<file path="src/rtl/mdu_sequencer.sv">
// Purpose: iterative RV32M multiply/divide unit with its control sequencer (radix-2 shift-add / restoring divide).
// Latency: accept in cycle 0, done_o in cycle 34 (fast path for div-by-zero / signed overflow: cycle 2).
// Backpressure: one op at a time; stall_o holds the pipeline while busy, req_i is ignored outside IDLE.
//
// Ports:
//   clk_i, rst_i          clock, synchronous active-high reset
//   req_i, kill_i         start request (IDLE only), flush (aborts, wins over req_i)
//   mdu_op_i              op code (mdu_pkg encodings), captured with req_i
//   operand_a_i/_b_i      rs1 / rs2
//   busy_o, stall_o       not-IDLE, combinational pipeline stall
//   done_o, result_o      one-cycle completion strobe, registered result held until next completion

package mdu_pkg;
   localparam logic [2:0] MDU_MUL    = 3'd0;
   localparam logic [2:0] MDU_MULH   = 3'd1;
   localparam logic [2:0] MDU_MULHSU = 3'd2;
   localparam logic [2:0] MDU_MULHU  = 3'd3;
   localparam logic [2:0] MDU_DIV    = 3'd4;
   localparam logic [2:0] MDU_DIVU   = 3'd5;
   localparam logic [2:0] MDU_REM    = 3'd6;
   localparam logic [2:0] MDU_REMU   = 3'd7;
endpackage

module mdu_sequencer
   import mdu_pkg::*;
#(
   parameter int MDU_OP_WIDTH = 3
)
(
   input  logic                    clk_i,
   input  logic                    rst_i,
   input  logic                    req_i,
   input  logic                    kill_i,
   input  logic [MDU_OP_WIDTH-1:0] mdu_op_i,
   input  logic [31:0]             operand_a_i,
   input  logic [31:0]             operand_b_i,
   output logic                    busy_o,
   output logic                    stall_o,
   output logic                    done_o,
   output logic [31:0]             result_o
);

   localparam logic [1:0] S_IDLE = 2'd0;
   localparam logic [1:0] S_CALC = 2'd1;
   localparam logic [1:0] S_FIX  = 2'd2;
   localparam logic [1:0] S_DONE = 2'd3;

   logic [1:0]  r_state;
   logic [2:0]  r_op;
   logic [31:0] r_a_mag;
   logic [31:0] r_b_mag;
   logic        r_a_neg;
   logic        r_b_neg;
   logic        r_div0;
   logic        r_ovf;
   logic [4:0]  r_cnt;
   logic [63:0] r_acc;     // product accumulator, or {remainder, quotient} when dividing
   logic [31:0] r_result;

   // ---------------- request decode (IDLE capture) ----------------
   logic [2:0]  w_op;
   logic        w_is_div;
   logic        w_a_sgn;
   logic        w_b_sgn;
   logic        w_a_neg;
   logic        w_b_neg;
   logic [31:0] w_a_mag;
   logic [31:0] w_b_mag;
   logic        w_div0;
   logic        w_ovf;
   logic        w_accept;

   assign w_op     = mdu_op_i[2:0];
   assign w_is_div = w_op[2];
   assign w_a_sgn  = (w_op == MDU_MULH) | (w_op == MDU_MULHSU) | (w_op == MDU_DIV) | (w_op == MDU_REM);
   assign w_b_sgn  = (w_op == MDU_MULH) | (w_op == MDU_DIV) | (w_op == MDU_REM);
   assign w_a_neg  = w_a_sgn & operand_a_i[31];
   assign w_b_neg  = w_b_sgn & operand_b_i[31];
   assign w_a_mag  = w_a_neg ? (~operand_a_i + 32'd1) : operand_a_i;
   assign w_b_mag  = w_b_neg ? (~operand_b_i + 32'd1) : operand_b_i;
   assign w_div0   = w_is_div & (operand_b_i == 32'd0);
   // only signed divides (DIV/REM) have w_a_sgn set among the divide ops
   assign w_ovf    = w_is_div & w_a_sgn & (operand_a_i == 32'h8000_0000) & (operand_b_i == 32'hFFFF_FFFF);
   assign w_accept = (r_state == S_IDLE) & req_i & ~kill_i;

   // ---------------- one iteration ----------------
   logic [32:0] w_mul_sum;
   logic [63:0] w_mul_next;
   logic [32:0] w_div_rem;
   logic        w_div_ge;
   logic [31:0] w_div_diff;
   logic [63:0] w_div_next;

   // shift-add: add |B| into the high word when the current multiplier bit is set, then shift right
   assign w_mul_sum  = {1'b0, r_acc[63:32]} + (r_acc[0] ? {1'b0, r_b_mag} : 33'd0);
   assign w_mul_next = {w_mul_sum, r_acc[31:1]};

   // restoring divide: remainder after the left shift needs 33 bits for the compare
   assign w_div_rem  = r_acc[63:31];
   assign w_div_ge   = (w_div_rem >= {1'b0, r_b_mag});
   assign w_div_diff = w_div_rem[31:0] - r_b_mag;   // fits in 32 bits whenever w_div_ge
   assign w_div_next = {(w_div_ge ? w_div_diff : w_div_rem[31:0]), r_acc[30:0], w_div_ge};

   // ---------------- sign fix-up and word select ----------------
   logic [63:0] w_prod;
   logic [31:0] w_quot;
   logic [31:0] w_rem;
   logic [31:0] w_a_orig;
   logic [31:0] w_fix_res;

   assign w_prod   = (r_a_neg ^ r_b_neg) ? (~r_acc + 64'd1) : r_acc;
   assign w_quot   = (r_a_neg ^ r_b_neg) ? (~r_acc[31:0] + 32'd1) : r_acc[31:0];
   assign w_rem    = r_a_neg ? (~r_acc[63:32] + 32'd1) : r_acc[63:32];
   assign w_a_orig = r_a_neg ? (~r_a_mag + 32'd1) : r_a_mag;   // rebuilds A for remainder-by-zero

   always_comb begin
      w_fix_res = 32'd0;
      case (r_op)
         MDU_MUL:                        w_fix_res = w_prod[31:0];
         MDU_MULH, MDU_MULHSU, MDU_MULHU: w_fix_res = w_prod[63:32];
         MDU_DIV, MDU_DIVU:              w_fix_res = r_div0 ? 32'hFFFF_FFFF :
                                                     r_ovf  ? 32'h8000_0000 : w_quot;
         MDU_REM, MDU_REMU:              w_fix_res = r_div0 ? w_a_orig :
                                                     r_ovf  ? 32'd0 : w_rem;
         default:                        w_fix_res = 32'd0;
      endcase
   end

   // ---------------- sequencer ----------------
   always_ff @(posedge clk_i) begin
      if (rst_i) begin
         r_state  <= S_IDLE;
         r_op     <= 3'd0;
         r_a_mag  <= 32'd0;
         r_b_mag  <= 32'd0;
         r_a_neg  <= 1'b0;
         r_b_neg  <= 1'b0;
         r_div0   <= 1'b0;
         r_ovf    <= 1'b0;
         r_cnt    <= 5'd0;
         r_acc    <= 64'd0;
         r_result <= 32'd0;
      end else if (kill_i) begin
         r_state <= S_IDLE;
      end else begin
         case (r_state)
            S_IDLE: begin
               if (req_i) begin
                  r_op    <= w_op;
                  r_a_mag <= w_a_mag;
                  r_b_mag <= w_b_mag;
                  r_a_neg <= w_a_neg;
                  r_b_neg <= w_b_neg;
                  r_div0  <= w_div0;
                  r_ovf   <= w_ovf;
                  r_cnt   <= 5'd0;
                  r_acc   <= {32'd0, w_a_mag};
                  r_state <= (w_div0 | w_ovf) ? S_FIX : S_CALC;
               end
            end
            S_CALC: begin
               r_acc <= r_op[2] ? w_div_next : w_mul_next;
               r_cnt <= r_cnt + 5'd1;
               if (r_cnt == 5'd31) begin
                  r_state <= S_FIX;
               end
            end
            S_FIX: begin
               r_result <= w_fix_res;
               r_state  <= S_DONE;
            end
            default: begin
               r_state <= S_IDLE;
            end
         endcase
      end
   end

   assign busy_o   = (r_state != S_IDLE);
   assign stall_o  = w_accept | (r_state == S_CALC) | (r_state == S_FIX);
   assign done_o   = (r_state == S_DONE);
   assign result_o = r_result;

endmodule
</file>
<file path="config.mk">
export PLATFORM = asap7
export DESIGN_NAME = mdu_sequencer
export DESIGN_NICKNAME = d
export VERILOG_FILES = /design/src/rtl/mdu_sequencer.sv
export SDC_FILE = /design/constraint.sdc
export NUM_CORES = 1
export LEC_CHECK = 0
export ABC_CLOCK_PERIOD_IN_PS = 880
export BUFFER_PORTS_ARGS = -buffer_cell BUFx2_ASAP7_75t_R
export CAP_MARGIN = 20
export CORE_ASPECT_RATIO = 1.2
export CORE_MARGIN = 1
export CORE_UTILIZATION = 63
export CORNER = TC
export CTS_BUF_LIST = BUFx16f_ASAP7_75t_R
export DETAILED_ROUTE_END_ITERATION = 10
export GPL_TIMING_DRIVEN = 0
export PLACE_DENSITY = 0.84
export SLEW_MARGIN = 20
export SYNTH_ARGS = -nofsm -noshare
export SYNTH_HDL_FRONTEND = slang
export SYNTH_SLANG_ARGS = --single-unit
</file>
<file path="constraint.sdc">
# times in ps, capacitances in fF
create_clock -name clk_i -period 880 [get_ports clk_i]
set_input_delay 88 -clock clk_i [delete_from_list [all_inputs] [get_ports clk_i]]
set_output_delay 88 -clock clk_i [all_outputs]
set_load 10 [all_outputs]
</file>
==> results of run 1 <==
[flip-flops by register name, summed over array words and instances (netlist names)]
name      cells
r_a_neg       1
r_op          3
r_b_neg       1
r_state       2
r_a_mag      32
result_o     32
r_b_mag      32
r_ovf         1
r_acc        64
r_div0        1
r_cnt         5
[metrics by stage]
step	hold slack [ps]	worst slack (ps)	util	total power [mW]
final	53.6	136	0.682	0.922
after global routing	57.3	122	0.682	0.934
after CTS	46.3	145	0.682	0.910
after detailed placement	70.0	155	0.664	0.646
after global placement	67.9	159	0.664	0.641
after floorplan	61.2	250	-	0.581
[logic make-up (layout without fill, tap and decap cells)]
kind of cell	after synthesis	in the layout	synth area share
buf+inv	356	493	0.0762
xor+xnor	300	300	0.172
flops	174	174	0.182
simple gates	775	775	0.253
fa+ha+maj	27	27	0.0132
compound gates	763	763	0.304
[worst min-delay path by stage]
| stage | from | endpoint | slack [ps] | cells after the start |
|---|---|---|---|---|
| 5_1_grt | operand_a_i[18] | r_a_mag[18] | 57 | 3 |
| 6_report | operand_a_i[18] | r_a_mag[18] | 54 | 3 |
| 2_1_floorplan | r_a_mag[18] | r_a_mag[18] | 61 | 1 |
| 3_5_place_dp | r_a_mag[22] | r_a_mag[22] | 70 | 1 |
| 3_3_place_gp | r_a_mag[22] | r_a_mag[22] | 68 | 1 |
| 4_1_cts | operand_a_i[18] | r_a_mag[18] | 46 | 3 |
[critical path, stage by stage (launching register included)]
cell and delay (ps):
DFFHQNx1 72, BUFx2 49, BUFx2 45, BUFx2 48, BUFx2 53, BUFx2 57
OR3x1 49, FAx1 38, INVx1 27, OR4x1 41, OA21x2 20, AOI21x1 20
OAI21x1 20, OAI21x1 21, AO221x1 41, AO21x1 30, AO21x1 26, AO221x1 29
AO32x1 24
[placed cells by master, fill, tap and decap left out, types with 25 or more instances in the layout]
cell type  instances
OR4x1             29
AO22x1            26
MAJx2             25
OAI21x1           56
AO221x1           46
AND4x1            56
NOR2x1            90
DFFHQNx1         174
XNOR2x2          237
AND3x1           115
NAND2x1          119
BUFx2            301
OR3x1            100
OR2x2             60
OA211x2          157
AOI21x1           33
AO21x1           263
AND2x2           162
OA21x2            92
INVx1            164
AO32x1            30
XOR2x2            62
[metal layers]
| layer | vias up | wire [µm] | share of wire |
|---|---|---|---|
| M4 | 516 | 1560 | 0.17 |
| M6 | 4 | 8 | 0.00088 |
| M5 | 20 | 570 | 0.063 |
| M1 | 8797 | - | - |
| M7 | - | 2 | 0.00022 |
| M2 | 13200 | 2450 | 0.27 |
| M3 | 2919 | 4480 | 0.49 |
[cell type report]
cell class / count / area (µm²) / share of cell area
multi-input cells: 1865 / 207 / 0.692
flip-flops and latches: 174 / 50.7 / 0.169
plain buffers: 196 / 14.3 / 0.0477
repair buffers: 105 / 7.65 / 0.0255
inverters: 160 / 7.00 / 0.0233
clock buffers: 20 / 6.42 / 0.0214
well taps: 170 / 4.96 / 0.0165
clock inverters: 12 / 1.36 / 0.00452
[report_power, final]
part,internal [mW],total (mW),switching [mW]
sequential,0.256,0.276,0.0201
combinational,0.180,0.375,0.194
clock,0.161,0.271,0.110
==> results.toml, run 1 <==
[run]
maxCapViolCount = 0

[pwr]
power.static_leakage_nw = 300
ir_drop_mv = 2.18
power.density_nw_per_um2 = 3070

[yosys]
async_flop_share = 0
yosysWarnings = 1
yosysTopAreaCell = "DFFHQNx1"
post-synth-top-count-cell = "AO21x1"
synth_area_um2 = 279
synth_top_area_frac = 0.182
syn_nets = 2468
ys.flop_type = "DFFHQNx1"
seq_area_frac_synth = 0.182
synthTopCellsByCount = "AO21x1, XNOR2x2, BUFx2"
yosysUniqueCellTypes = 39
ys_top_cells_by_area = "DFFHQNx1, XNOR2x2, AO21x1"
ys_ff_latch = 174
synth_cells = 2395
postSynthAreaPerCell_um2 = 0.117

[clock_tree]
clk_transition_reported_paths_ps = 15
cts_setup_buffers = 0
cts_buffer_depth = 2
postCtsHoldBufs = 0
root_buffer = "BUFx16f"
cts.sinks = 174
post_cts_resized = 0
cts_buffers = 17
htree_levels = 4
cts_tree = "done"
clkLatencyLatePin_ps = 71

[setup_path]
crit_start = "r_acc[0]"
arrival_ps = 795
crit_end = "r_acc[63]"
r2r_start = "r_acc[0]"
worst_setup_path_end_kind = "flop"
r2r-end = "r_acc[63]"
worst_r2r_path_depth = 18
worstSetupPathType = "reg2reg"
cp.required_ps = 931
start_kind = "flop"
cp_max_fo = 10
r2r_slack_ps = 136

[sta]
drv_slew = 0
tns_ps = 0
setup_viol_count_final = 0
hold_viol = 0
layout_min_cycle_time_ps = 744
clock_skew_ps = 13.0
tightest_slew_ps = 103
fmaxAchievable_ghz = 1.34
relSlewSlack = 0.678
rsz0062_at_grt = "false"
finalCritPeriodShare = 0.845

[routing]
first_iter_violations = 826
ant_nets = 0
drt_wl_total_um = 9080
drtPass1Iterations = 5
vias = 25500
remaining_drc_errors = 0
via_per_inst = 9.44
wl_per_cell_um = 3.36

[layout]
antenna_cells = 0
finalInstanceArea_um2 = 300
fin_nets = 2592
syn_to_final_growth_pct = 7.29
fillers = 2410
fin_cells = 2702
drive_above_1_share = 0.455

[die]
die_w_um = 21.2
start_util = 0.635
core_um2 = 440
io_pins = 106
rows = 85
die_area_um2 = 532
die_h_um = 25.1

[outcome]
status = "finished clean"

[global_routing]
grt_overflow = 0
grt_max_degree = 17
grtUsageTotal = 0.200
grt_pass1_vias = 22100
grt_use_m4 = 0.0754
top_usage_layer = "M3"
grt_pass1_wl_um = 12900
grt_use_m2 = 0.386
grtUsagem3 = 0.430

[place]
dp.cells = 2670
placed_area_um2 = 292
io_buffers = 105
dp_hpwl_um = 7260
place_congestion = 0.697

[worst_hold_path]
holdCritPathClass = "in2reg"
Power figures use the tool's default switching activity.
==> inputs of run 2 (changes only) <==
--- a/config.mk
+++ b/config.mk
@@ -5,17 +5,17 @@
 export SDC_FILE = /design/constraint.sdc
 export NUM_CORES = 1
 export LEC_CHECK = 0
-export ABC_CLOCK_PERIOD_IN_PS = 880
+export ABC_CLOCK_PERIOD_IN_PS = 650
 export BUFFER_PORTS_ARGS = -buffer_cell BUFx2_ASAP7_75t_R
 export CAP_MARGIN = 20
 export CORE_ASPECT_RATIO = 1.2
 export CORE_MARGIN = 1
-export CORE_UTILIZATION = 63
+export CORE_UTILIZATION = 57
 export CORNER = TC
 export CTS_BUF_LIST = BUFx16f_ASAP7_75t_R
 export DETAILED_ROUTE_END_ITERATION = 10
 export GPL_TIMING_DRIVEN = 0
-export PLACE_DENSITY = 0.84
+export PLACE_DENSITY = 0.8
 export SLEW_MARGIN = 20
 export SYNTH_ARGS = -nofsm -noshare
 export SYNTH_HDL_FRONTEND = slang
==> constraint.sdc (replaced) <==
# times in ps, capacitances in fF
create_clock -name clk_i -period 650 [get_ports clk_i]
set_input_delay 65 -clock clk_i [delete_from_list [all_inputs] [get_ports clk_i]]
set_output_delay 65 -clock clk_i [all_outputs]
set_load 10 [all_outputs]
==> run 2 against run 1 <==
  * Non-clock buffer count is 3 lower
  * Critical path type unchanged
  * Clock skew is 3.5 ps lower
  * Largest cell class unchanged
  * First-iteration DRC count is 11% lower
  * Sequential power is 36% higher
  * Die area is 9.6% higher
  * Combinational power is 34% higher
  * Register-to-register slack worse by 110 ps
==> results.toml, run 2 (same netlist as run 1, synthesis figures left out) <==
[sta]
clock_skew_ps = 9.56
tightest_slew_ps = 141
drv_slew = 0
setup_viol_count_final = 0
layout_min_cycle_time_ps = 622
tns_ps = 0
rsz0062_at_grt = "false"
hold_viol = 0
fmaxAchievable_ghz = 1.61
finalCritPeriodShare = 0.956
relSlewSlack = 0.558

[global_routing]
grt_overflow = 0
grt_pass1_vias = 21300
grtUsageTotal = 0.179
grt_max_degree = 38
grt_pass1_wl_um = 12800

[place]
dp.cells = 2678
place_congestion = 0.695
io_buffers = 105
dp_hpwl_um = 7240
placed_area_um2 = 292

[layout]
drive_above_1_share = 0.455
syn_to_final_growth_pct = 7.29
final_common_cell = "BUFx2"
top_register = "r_acc"
antenna_cells = 0
fin_cells = 2705
fin_nets = 2589
final_cell_mix = "BUFx2, AO21x1, XNOR2x2, DFFHQNx1, AND2x2"
largest_reg_flops = 64
finalInstanceArea_um2 = 300

[pwr]
power.internal_uw = 808
switching_share = 0.351
p_switching_uw = 437
p_clk_frac = 0.295
ir_drop_mv = 3.29
combPwrFrac = 0.405
power_frac_seq = 0.300
power.static_leakage_nw = 299
power.density_nw_per_um2 = 4150

[setup_path]
r2r_start = "r_acc[0]"
r2r-end = "r_acc[63]"
cp_max_fo = 37
crit_end = "r_acc[63]"
worst_r2r_path_depth = 15
worst_setup_path_end_kind = "flop"
r2r_slack_ps = 28
arrival_ps = 670
cp.required_ps = 698
crit_start = "r_acc[0]"
start_kind = "flop"
worstSetupPathType = "reg2reg"

[clock_tree]
clkLatencyLatePin_ps = 67
cts.sinks = 174
cts_tree = "done"
root_buffer = "BUFx16f"
cts_setup_buffers = 0
htree_levels = 4
cts_buffer_depth = 2
cts_buffers = 17
clk_transition_reported_paths_ps = 15

[routing]
vias = 25100
drtPass1Iterations = 5
drt_wl_total_um = 8930
ant_nets = 0
via_per_inst = 9.26
wl_per_cell_um = 3.30
remaining_drc_errors = 0
first_iter_violations = 739

[die]
rows = 89
io_pins = 106
die_w_um = 22.2
start_util = 0.577
die_h_um = 26.3
die_area_um2 = 583
core_um2 = 484

[worst_hold_path]
hp-start = "mdu_op_i[1]"
holdCritPathClass = "in2reg"

[run]
maxCapViolCount = 0

[outcome]
status = "finished clean"
-- run 2: changes by cell type in the layout (fill, tap and decap cells not counted), sizes merged --
cell / change
BUF: -3
INV: -2
-- run 2: metal layers --
metal  wire, µm  global-route usage
M6           10                   0
M3         4290               0.364
M5          444              0.0553
M2         2670               0.390
M4         1510              0.0600
M7            1                   0
-- run 2: critical path: stages, from the launching register on --
cell and delay [ps]:
DFFHQNx1 76, BUFx2 51, BUFx3 68, OR3x1 58, FAx1 38, INVx1 28
OR4x1 42, OA21x2 21, AOI21x1 19, OAI21x1 19, OAI21x1 21, AO221x1 40
AO21x1 29, AO21x1 27, AO221x1 30, AO32x1 25
-- run 2: per-stage QoR --
stage          setup WS [ps]   util  power, mW  hold slack [ps]
2_1_floorplan           20.1      -      0.787             61.2
3_3_place_gp           -77.8  0.604      0.869             66.0
3_5_place_dp           -79.0  0.604      0.874             67.1
4_1_cts                 5.54  0.619       1.23             32.8
5_1_grt                 23.2  0.619       1.26             35.5
6_report                28.3  0.619       1.24             36.8
-- run 2: cell type report --
| class | instances | area, µm² |
|---|---|---|
| Inverter | 160 | 7.00 |
| Timing Repair Buffer | 105 | 7.65 |
| Tap cell | 178 | 5.19 |
| Fill cell | 2574 | 184 |
| Multi-Input combinational cell | 1865 | 207 |
| Clock buffer | 20 | 6.42 |
| Buffer | 193 | 14.1 |
| Sequential cell | 174 | 50.7 |
| Clock inverter | 10 | 1.31 |
-- run 2: power groups by stage --
stage | clock network (mW) | logic, mW | registers (mW)
4_1_cts | 0.364 | 0.493 | 0.373
6_report | 0.367 | 0.504 | 0.374
2_1_floorplan | 0 | 0.411 | 0.375
3_3_place_gp | 0 | 0.488 | 0.381
3_5_place_dp | 0 | 0.493 | 0.382
5_1_grt | 0.375 | 0.514 | 0.374
-- run 2: timing repair --
action / 4_1_cts / 5_1_grt
gates resized for setup: 0 / 1
cloned: 0 / 0
hold buffers: 0 / 0
setup endpoints to repair: 13 / 1
-- run 2: how the worst min path moves through the flow --
stage             endpoint  slack [ps]  depth (start not counted)
3_3_place_gp   r_a_mag[18]          66                          1
6_report           r_op[1]          37                          2
5_1_grt            r_op[1]          36                          2
4_1_cts        r_a_mag[27]          33                          3
2_1_floorplan  r_a_mag[18]          61                          1
3_5_place_dp   r_a_mag[18]          67                          1
